==> src/rtl/gfx_fb_writer_pkg.sv <==
// gfx_fb_writer_pkg: shared defaults and helpers for the framebuffer writer slice.
//   GFX_*_WIDTH  default widths for coordinates, pixel data and addresses
//   STAT_WIDTH   width of the optional statistics counters
//   sat_inc      saturating increment used by the statistics counters
package gfx_fb_writer_pkg;

    localparam int unsigned GFX_H_WIDTH     = 12;
    localparam int unsigned GFX_V_WIDTH     = 12;
    localparam int unsigned GFX_PIXEL_WIDTH = 12;
    localparam int unsigned GFX_ADDR_WIDTH  = 24;
    localparam int unsigned STAT_WIDTH      = 32;

    function automatic logic [STAT_WIDTH-1:0] sat_inc(input logic [STAT_WIDTH-1:0] value);
        return (value == '1) ? value : value + 1'b1;
    endfunction

endpackage

==> src/rtl/gfx_fb_addr.sv <==
// gfx_fb_addr: combinational clip test and linear address generation.
//   x, y                  pixel coordinate
//   h_visible, v_visible  visible area size
//   fb_base               framebuffer base address
//   clip                  high when the coordinate lies outside the visible area
//   addr                  fb_base + y*h_visible + x, modulo 2^ADDR_WIDTH
module gfx_fb_addr
    import gfx_fb_writer_pkg::*;
#(
    parameter int unsigned H_WIDTH    = GFX_H_WIDTH,
    parameter int unsigned V_WIDTH    = GFX_V_WIDTH,
    parameter int unsigned ADDR_WIDTH = GFX_ADDR_WIDTH
) (
    input  logic [H_WIDTH-1:0]    x,
    input  logic [V_WIDTH-1:0]    y,
    input  logic [H_WIDTH-1:0]    h_visible,
    input  logic [V_WIDTH-1:0]    v_visible,
    input  logic [ADDR_WIDTH-1:0] fb_base,
    output logic                  clip,
    output logic [ADDR_WIDTH-1:0] addr
);

    // Wide enough for the full product and for the base, so truncation to
    // ADDR_WIDTH afterwards gives the correct modulo result.
    localparam int unsigned PROD_WIDTH = H_WIDTH + V_WIDTH;
    localparam int unsigned CALC_WIDTH = (ADDR_WIDTH > PROD_WIDTH) ? ADDR_WIDTH : PROD_WIDTH;

    logic [CALC_WIDTH-1:0] sum;

    always_comb begin
        clip = (x >= h_visible) || (y >= v_visible);
        sum  = CALC_WIDTH'(fb_base)
             + CALC_WIDTH'(y) * CALC_WIDTH'(h_visible)
             + CALC_WIDTH'(x);
        addr = sum[ADDR_WIDTH-1:0];
    end

endmodule

==> src/rtl/gfx_fb_writer.sv <==
// gfx_fb_writer: clips a gfx pixel stream and turns visible beats into
// linear framebuffer write requests through a two-stage pipeline.
//   clk, rst_n            clock, synchronous active-low reset
//   s_gfx_*               pixel beat slave port (valid/ready)
//   h_visible, v_visible  visible area size (quasi-static)
//   fb_base               framebuffer base, captured with each beat
//   m_mem_*               memory write master port (valid/ready)
//   idle                  no beat held in either stage
// Optional build macro GFX_FB_WRITER_STATS_EN adds saturating counters
// stat_written (memory handshakes) and stat_clipped (beats dropped by clipping).
module gfx_fb_writer
    import gfx_fb_writer_pkg::*;
#(
    parameter int unsigned H_WIDTH     = GFX_H_WIDTH,
    parameter int unsigned V_WIDTH     = GFX_V_WIDTH,
    parameter int unsigned PIXEL_WIDTH = GFX_PIXEL_WIDTH,
    parameter int unsigned ADDR_WIDTH  = GFX_ADDR_WIDTH
) (
    input  logic                   clk,
    input  logic                   rst_n,
    input  logic                   s_gfx_valid,
    input  logic [H_WIDTH-1:0]     s_gfx_x,
    input  logic [V_WIDTH-1:0]     s_gfx_y,
    input  logic [PIXEL_WIDTH-1:0] s_gfx_pixel,
    output logic                   s_gfx_ready,
    input  logic [H_WIDTH-1:0]     h_visible,
    input  logic [V_WIDTH-1:0]     v_visible,
    input  logic [ADDR_WIDTH-1:0]  fb_base,
    output logic                   m_mem_valid,
    output logic [ADDR_WIDTH-1:0]  m_mem_addr,
    output logic [PIXEL_WIDTH-1:0] m_mem_data,
    input  logic                   m_mem_ready,
    output logic                   idle
`ifdef GFX_FB_WRITER_STATS_EN
    ,
    output logic [STAT_WIDTH-1:0]  stat_written,
    output logic [STAT_WIDTH-1:0]  stat_clipped
`endif
);

    // Stage A: captured input beat
    logic                   a_valid;
    logic [H_WIDTH-1:0]     a_x;
    logic [V_WIDTH-1:0]     a_y;
    logic [PIXEL_WIDTH-1:0] a_pixel;
    logic [ADDR_WIDTH-1:0]  a_base;

    // Stage B: pending memory write
    logic                   b_valid;
    logic [ADDR_WIDTH-1:0]  b_addr;
    logic [PIXEL_WIDTH-1:0] b_pixel;

    logic                   a_clip;
    logic [ADDR_WIDTH-1:0]  a_addr;
    logic                   b_ready;
    logic                   a_advance;
    logic                   a_to_b;
    logic                   s_accept;

    gfx_fb_addr #(
        .H_WIDTH    (H_WIDTH),
        .V_WIDTH    (V_WIDTH),
        .ADDR_WIDTH (ADDR_WIDTH)
    ) u_addr (
        .x         (a_x),
        .y         (a_y),
        .h_visible (h_visible),
        .v_visible (v_visible),
        .fb_base   (a_base),
        .clip      (a_clip),
        .addr      (a_addr)
    );

    // A clipped beat leaves A without needing space in B, so clipping never
    // stalls the input even while memory back-pressures.
    always_comb begin
        b_ready     = !b_valid || m_mem_ready;
        a_advance   = a_valid && (a_clip || b_ready);
        a_to_b      = a_advance && !a_clip;
        s_gfx_ready = !a_valid || a_advance;
        s_accept    = s_gfx_valid && s_gfx_ready;
    end

    always_ff @(posedge clk) begin
        if (!rst_n) begin
            a_valid <= 1'b0;
            a_x     <= '0;
            a_y     <= '0;
            a_pixel <= '0;
            a_base  <= '0;
            b_valid <= 1'b0;
            b_addr  <= '0;
            b_pixel <= '0;
        end else begin
            if (s_accept) begin
                a_valid <= 1'b1;
                a_x     <= s_gfx_x;
                a_y     <= s_gfx_y;
                a_pixel <= s_gfx_pixel;
                a_base  <= fb_base;
            end else if (a_advance) begin
                a_valid <= 1'b0;
            end

            if (b_ready) begin
                b_valid <= a_to_b;
            end
            // Data registers only load on a real transfer so a stalled or
            // drained B keeps its last address and pixel.
            if (a_to_b) begin
                b_addr  <= a_addr;
                b_pixel <= a_pixel;
            end
        end
    end

    assign m_mem_valid = b_valid;
    assign m_mem_addr  = b_addr;
    assign m_mem_data  = b_pixel;
    assign idle        = !a_valid && !b_valid;

`ifdef GFX_FB_WRITER_STATS_EN
    always_ff @(posedge clk) begin
        if (!rst_n) begin
            stat_written <= '0;
            stat_clipped <= '0;
        end else begin
            if (b_valid && m_mem_ready) begin
                stat_written <= sat_inc(stat_written);
            end
            if (a_advance && a_clip) begin
                stat_clipped <= sat_inc(stat_clipped);
            end
        end
    end
`endif

endmodule

==> config.mk <==
export PLATFORM = ihp-sg13g2
export DESIGN_NAME = gfx_fb_writer
export DESIGN_NICKNAME = d
export VERILOG_FILES = /design/src/rtl/gfx_fb_writer_pkg.sv /design/src/rtl/gfx_fb_addr.sv /design/src/rtl/gfx_fb_writer.sv
export SDC_FILE = /design/constraint.sdc
export NUM_CORES = 1
export LEC_CHECK = 0
export ABC_AREA = 1
export CAP_MARGIN = 40
export CORE_ASPECT_RATIO = 0.9
export CORE_UTILIZATION = 40
export CTS_BUF_LIST = sg13g2_buf_16
export CTS_CLUSTER_DIAMETER = 30
export CTS_CLUSTER_SIZE = 4
export DETAILED_ROUTE_END_ITERATION = 10
export DONT_BUFFER_PORTS = 1
export GPL_TIMING_DRIVEN = 0
export PLACE_DENSITY = 0.52
export RECOVER_POWER = 100
export SETUP_SLACK_MARGIN = 0.3
export SLEW_MARGIN = 20
export SYNTH_ARGS = -nofsm -noshare
export SYNTH_HDL_FRONTEND = slang
export SYNTH_HIERARCHICAL = 1
export SYNTH_SLANG_ARGS = --single-unit
==> constraint.sdc <==
create_clock -name clk -period 11.8 [get_ports clk]
set_clock_uncertainty 0.2 [all_clocks]
set_input_delay 2.36 -clock clk [delete_from_list [all_inputs] [get_ports clk]]
set_output_delay 2.36 -clock clk [all_outputs]
set_load 0.02 [all_outputs]
==> results of run 1 <==
-- metrics by stage --
step	worst slack, ns	std cells	hold slack [ns]	power [µW]	area (µm²)
floorplan	5.66	1977	0.0880	1130	22500
global placement	5.33	1977	0.0958	1260	22500
detailed placement	4.60	2038	0.102	1270	22900
CTS	4.58	2069	0.107	1620	23800
global route	3.67	2069	0.138	1700	23300
finish	4.00	2069	0.109	1590	23300
-- report_power, final --
group	switching [µW]	internal, µW	total [µW]
combinational	425	317	742
clock	122	212	335
sequential	25.2	485	510
total	572	1010	1590
-- final timing paths --
kind                            slack (ns)  depth (start not counted)        endpoint
worst max register to register        7.51                         36  m_mem_addr[23]
worst min-delay path                  0.11                          2   m_mem_data[7]
worst max-delay path                  4.00                         22     s_gfx_ready
worst min register to register        0.11                          2   m_mem_data[7]
-- synthesized netlist by cell type --
cell / instances / area share (%)
nand4_1: 1 / 0.050
o21ai_1: 37 / 1.5
buf_1: 28 / 0.93
a21o_1: 16 / 0.93
nor3_1: 38 / 1.6
xnor2_1: 166 / 11
and2_1: 19 / 0.79
or2_1: 2 / 0.083
inv_2: 5 / 0.17
buf_8: 14 / 1.5
nor2b_1: 104 / 4.3
and3_1: 1 / 0.058
nand2_2: 54 / 2.7
nand3_1: 130 / 5.4
nor2_1: 196 / 6.5
nand2b_1: 50 / 2.1
nand2_1: 341 / 11
tiehi: 1 / 0.033
nor2_2: 9 / 0.45
a21oi_2: 1 / 0.067
inv_1: 236 / 5.9
buf_2: 16 / 0.67
xor2_1: 116 / 7.7
a21oi_1: 99 / 4.1
buf_4: 13 / 0.87
buf_16: 9 / 1.9
inv_4: 1 / 0.050
a22oi_1: 15 / 0.75
dfrbpq_1: 98 / 22
nand2b_2: 61 / 4.1
nand3b_1: 3 / 0.18
-- sequential cells by signal, indices dropped and copies added (netlist names) --
| name | cells |
|---|---|
| a_base | 24 |
| m_mem_addr | 24 |
| a_pixel | 12 |
| a_x | 12 |
| a_y | 12 |
| m_mem_data | 12 |
| a_valid | 1 |
| m_mem_valid | 1 |
-- kinds of logic (layout without fill, tap and decap cells) --
group | Yosys count | in the layout
other cells | 1 | 98
compound gates | 168 | 168
flops | 98 | 98
buf+inv | 322 | 414
xor+xnor | 282 | 282
simple gates | 1009 | 1009
-- critical path: cells and delay by family --
family	cells	cell delay, ns
buffers and inverters	7	1.64
AOI/OAI and AO/OA	10	0.78
and+or+nand+nor	5	0.44
-- layer usage --
layer | vias up | track usage [%] | routed length (µm)
Metal5 | - | 0 | 0
Metal4 | 0 | 0.0728 | 933
Metal3 | 132 | 16.0 | 23500
Metal2 | 4717 | 21.4 | 25000
Metal1 | 6091 | - | -
-- final cells by class --
cell class              instances  area share [%]
clock inverters                14           0.327
clock buffers                  17            3.30
inverters                     242            5.71
multi-input cells            1459            61.2
plain buffers                  80            3.92
tie cells                      98            3.05
flip-flops and latches         98            20.6
repair buffers                 61            1.90
==> impl_results.md, run 1 <==
- First DRT Iteration DRCs: 436
- Vias post-DR: 10,900
- Crit path top cell by count: o21ai_1
- # fillers: 3,559
- Taps Inserted: 0
- Setup TNS: 0 ns
- Num rows: 58
- CTS buffer count: 17
- Largest family of logic cells by synthesized area: simple AND/OR/NAND/NOR gates
- Leak: 1.97 µW
- Total GRT Usage: 9.23%
- Fin crit period: 7.80 ns
- Worst Setup Start Kind: primary input
- CP arrival: 5.24 ns
- Drt via density: approximately 5.3
- Post-synthesis compound-gate area fraction: under 10%
- Leading cell types in the layout, fill and taps excluded: 356 x nand2_1, 250 x inv_1, 199 x nor2_1, 166 x xnor2_1, 130 x nand3_1
- CTS sink cnt: between 90 and 100
- Fraction of layout cells with a size suffix above 1: 8.07%
- H-tree lvl count: 4
- Initial core utilization: 40.5%
- Grt ovf: 0
- VDD IR max: approximately 0.0015 V
- Maximum net fanout on the critical path: 8
- Die W: 281 µm
- Worst r2r src: a_y[5]
- Setup repair bufs after CTS: 0
- Worst EP required: 9.24 ns
- Simple-gate share of the synthesized area: 39.7%
- Resized Gates After CTS: 0
- Rel. slew slack: roughly 85%
- Violated checks: fanout limit
- Hpwl dp: 42.5 mm
- Slew @ Worst Pin: 0.374 ns
- Die footprint: 72,000 µm²
- First drt pass iteration count: 5
- PD cells: 68.0 nW/µm²
- Routed wire length: 49.5 mm
- Max_cap viols: 0
- Reg clk slew, reported paths: 0.03 ns
- Syn_area_per_cell: between 10 and 15 µm²
- Hold Vio Cnt, Final: 0
- Synth Cell Area: roughly 22,000 µm²
- Worst stage delay on the critical path: 0.38 ns
- DRC violations left: 0
- Crit-path slowest cell: dlygate4sd3_1
- Port bufs: 0
- WL/cell: 23.9 µm
- RSZ-0062 raised after global routing: no
- # nets final: 2,145
- Post-Syn Instances: roughly 1,900
- Max-fanout violation count: 1
- Core area: 53,800 µm²
- Sequential cell area: ~4800 µm²
- Distinct cells, synth: 31
- Worst skew pair latency: 0.22 ns
- Diodes inserted: 0
- Final setup fails: 0
- Tightest Hold Check Type: reg2reg
- Sequential share of the synthesized area: between 20% and 30%
- Hold-fix buffers, CTS: 0
- First-pass GRT wire length: around 76 mm
- CTS tree: built
- Setup crit start: h_visible[1]
- Detail Route Antenna Nets: 0
- Routability cong.: 0.499
- Setup crit end kind: primary output
- Vias in the first global route: 11,100
- Hold Crit Start: a_pixel[7]
- Yosys reg bits: 98
- Multi-input combinational cell area: 14,300 µm²
- Area delta synth->final: 7.20%
- Clock root cell: buf_16
- Initial antenna violation count: 0
- I/O Pins: 127
- Xor/xnor share of the synthesized area: 18.8%
- Worst Setup Path Type: in2out
- Vert. Die Dim: 256 µm
- Commonest non-fill, non-tap cell in the layout: nand2_1
- Post-layout util: 43.4%
- Mux cell area share after synthesis: 0%
- Max frequency: 128 MHz
- Largest net degree at the start of global routing: 17
- Outcome: finished, violations left
- Max Slew Vio Count: 0
- Clk buf depth: 2
- Synthesis Warnings: 4
- Worst path cell trace: buf_1 > buf_1 > buf_1 > nand2b_1 > o21ai_1 > o21ai_1 > o21ai_1 > nand2_1 > o21ai_1 > o21ai_1 > a22oi_1 > o21ai_1 > a21oi_1 > o21ai_1 > o21ai_1 > nand2_1 > nor2_1 > nand2_2 > dlygate4sd3_1 > buf_1 > buf_1 > buf_1
- Final worst path period share: approximately 66%
Note: power is estimated with default switching activity, not from simulation.
==> inputs of run 2 (changes only) <==
--- a/config.mk
+++ b/config.mk
@@ -15,7 +15,7 @@
 export DETAILED_ROUTE_END_ITERATION = 10
 export DONT_BUFFER_PORTS = 1
 export GPL_TIMING_DRIVEN = 0
-export PLACE_DENSITY = 0.52
+export PLACE_DENSITY = 0.54
 export RECOVER_POWER = 100
 export SETUP_SLACK_MARGIN = 0.3
 export SLEW_MARGIN = 20
==> constraint.sdc (replaced) <==
create_clock -name clk -period 6.85 [get_ports clk]
set_clock_uncertainty 0.2 [all_clocks]
set_input_delay 1.37 -clock clk [delete_from_list [all_inputs] [get_ports clk]]
set_output_delay 1.37 -clock clk [all_outputs]
set_load 0.02 [all_outputs]
==> run 2 against run 1 <==
The run still ends with fanout limit unresolved; first-iteration DRC count increased by 12%; worst hold slack got worse by 0.0016 ns; largest power group unchanged; sequential share of layout area about the same; setup slack got worse by 3.0 ns; design area about the same; non-clock buffer count unchanged.
==> impl_results.md, run 2 (same netlist as run 1, synthesis figures left out) <==
- First drt pass iteration count: 4 (was 5)
- Violated checks: fanout limit (unchanged)
- Total GRT Usage: 9.14% (was 9.23%)
- Initial antenna violation count: 0 (unchanged)
- # fillers: 3,564 (was 3,559)
- Hpwl dp: 42.2 mm (was 42.5 mm)
- Hold-fix buffers, CTS: 0 (unchanged)
- Die W: 281 µm (unchanged)
- H-tree lvl count: 4 (unchanged)
- # nets final: 2,145 (unchanged)
- Worst stage delay on the critical path: 0.39 ns (was 0.38 ns)
- Final worst path period share: 84.8%
- Maximum net fanout on the critical path: 8 (unchanged)
- I/O Pins: 127 (unchanged)
- Tightest Hold Check Type: reg2reg (unchanged)
- Leading cell types in the layout, fill and taps excluded: 355 x nand2_1, 250 x inv_1, 199 x nor2_1, 166 x xnor2_1, 130 x nand3_1 (was 356 x nand2_1, 250 x inv_1, 199 x nor2_1, 166 x xnor2_1, 130 x nand3_1)
- Port bufs: 0 (unchanged)
- Final setup fails: 0 (unchanged)
- Taps Inserted: 0 (unchanged)
- Hold Vio Cnt, Final: 0 (unchanged)
- DRC violations left: 0 (unchanged)
- Vert. Die Dim: 256 µm (unchanged)
- Fin crit period: 5.81 ns
- Setup crit end kind: primary output (unchanged)
- Commonest non-fill, non-tap cell in the layout: nand2_1 (unchanged)
- Max-fanout violation count: 1 (unchanged)
- Rel. slew slack: 84.7% (was 85.1%)
- Drt via density: 5.37 (was 5.29)
- Num rows: 58 (unchanged)
- Largest net degree at the start of global routing: 17 (unchanged)
- Total power draw: 2730 µW (was 1590 µW)
- Crit path top cell by count: o21ai_1 (unchanged)
- Crit-path slowest cell: dlygate4sd3_1 (unchanged)
- Max frequency: about 170 MHz
- VDD IR max: 0.00233 V (was 0.00147 V)
- CP arrival: 4.24 ns (was 5.24 ns)
- Slew @ Worst Pin: 0.383 ns (was 0.374 ns)
- Worst Setup Start Kind: primary input (unchanged)
- Routability cong.: 0.509 (was 0.499)
- CTS tree: built (unchanged)
- Leak: 1.97 µW (about the same)
- Area delta synth->final: 7.22% (was 7.20%)
- Worst path cell trace: buf_1 > buf_1 > buf_1 > nand2b_1 > o21ai_1 > o21ai_1 > o21ai_1 > nand2_1 > o21ai_1 > o21ai_1 > a22oi_1 > o21ai_1 > a21oi_1 > o21ai_1 > o21ai_1 > nand2_1 > nor2_1 > nand2_2 > dlygate4sd3_1 > buf_1 > buf_1 > buf_1 (unchanged)
- Vias post-DR: 11,100 (was 10,900)
- Vias in the first global route: 11,000 (was 11,100)
- Resized Gates After CTS: 0 (unchanged)
- RSZ-0062 raised after global routing: no (unchanged)
- Routed wire length: 49.2 mm (was 49.5 mm)
- Hold slack: 0.107 ns (was 0.109 ns)
- Detail Route Antenna Nets: 0 (unchanged)
- CTS buffer count: 17 (unchanged)
- Core area: 53,800 µm² (unchanged)
- PD cells: 117 nW/µm² (was 68.0 nW/µm²)
- Max_cap viols: 0 (unchanged)
- WL/cell: 23.8 µm (was 23.9 µm)
- Die footprint: 72,000 µm² (unchanged)
- Diodes inserted: 0 (unchanged)
- Outcome: finished, violations left (unchanged)
- CTS sink cnt: 98 (unchanged)
- Worst EP required: 5.28 ns (was 9.24 ns)
- Clock root cell: buf_16 (unchanged)
- First-pass GRT wire length: 74.9 mm (was 75.9 mm)
- First DRT Iteration DRCs: 489 (was 436)
- Max Slew Vio Count: 0 (unchanged)
- Reg clk slew, reported paths: 0.03 ns (about the same)
- Initial core utilization: 40.5% (unchanged)
- Clk buf depth: 2 (unchanged)
- Worst skew pair latency: 0.24 ns (was 0.22 ns)
- Grt ovf: 0 (unchanged)
- Fraction of layout cells with a size suffix above 1: 8.07% (unchanged)
- Setup repair bufs after CTS: 0 (unchanged)
- Setup TNS: 0 ns (unchanged)
- Worst Setup Path Type: in2out (unchanged)
==> run 2: changes by cell type in the layout (fill, tap and decap cells not counted) <==
cell and change:
dlygate4sd2_1 +1, buf_4 -1, nand2_2 +1, nand2_1 -1
==> run 2: through the flow <==
| stage | cell area [µm²] | setup slack (ns) | instances | utilization, % |
|---|---|---|---|---|
| after detailed placement | 22900 | 1.46 | 2038 | 42.6 |
| after global routing | 23300 | 0.740 | 2069 | 43.4 |
| after global placement | 22500 | 1.82 | 1977 | 41.8 |
| after floorplan | 22500 | 2.39 | 1977 | - |
| after CTS | 23800 | 1.66 | 2069 | 44.2 |
| final | 23300 | 1.04 | 2069 | 43.4 |
==> run 2: path summary, 6_finish.rpt <==
check	to	start	cells after the start	slack (ns)
max reg2reg	m_mem_addr[23]	a_y[5]	36	2.57
max	s_gfx_ready	h_visible[1]	22	1.04
min reg2reg	m_mem_data[8]	a_pixel[8]	2	0.11
min	m_mem_data[8]	a_pixel[8]	2	0.11
==> run 2: per-layer routing <==
layer	up-vias	routed length [µm]	part of all wire (%)	GRT usage [%]
Metal2	4828	24800	50	21.5
Metal1	6084	-	-	-
Metal4	0	1440	2.9	0.224
Metal5	-	0	0	0
Metal3	190	23000	47	15.5
==> run 2: worst max-delay path, delay by kind of cell <==
| kind | cells | cell delay [ns] |
|---|---|---|
| and+or+nand+nor | 5 | 0.44 |
| AOI/OAI and AO/OA | 10 | 0.74 |
| buffers and inverters | 7 | 1.66 |
==> run 2: where the power goes <==
part	total [µW]	switching (µW)	internal, µW
combinational	1280	732	546
clock	575	208	365
sequential	880	44.3	836
total	2730	984	1750
==> run 2: cell type report <==
class / instances / area, µm² / share of cell area, %
Sequential cell: 98 / 4800 / 20.6
Timing Repair Buffer: 61 / 443 / 1.90
Clock inverter: 14 / 76.2 / 0.327
Inverter: 242 / 1330 / 5.71
Buffer: 80 / 914 / 3.92
Clock buffer: 17 / 771 / 3.30
Tie cell: 98 / 711 / 3.05
Multi-Input combinational cell: 1459 / 14300 / 61.2
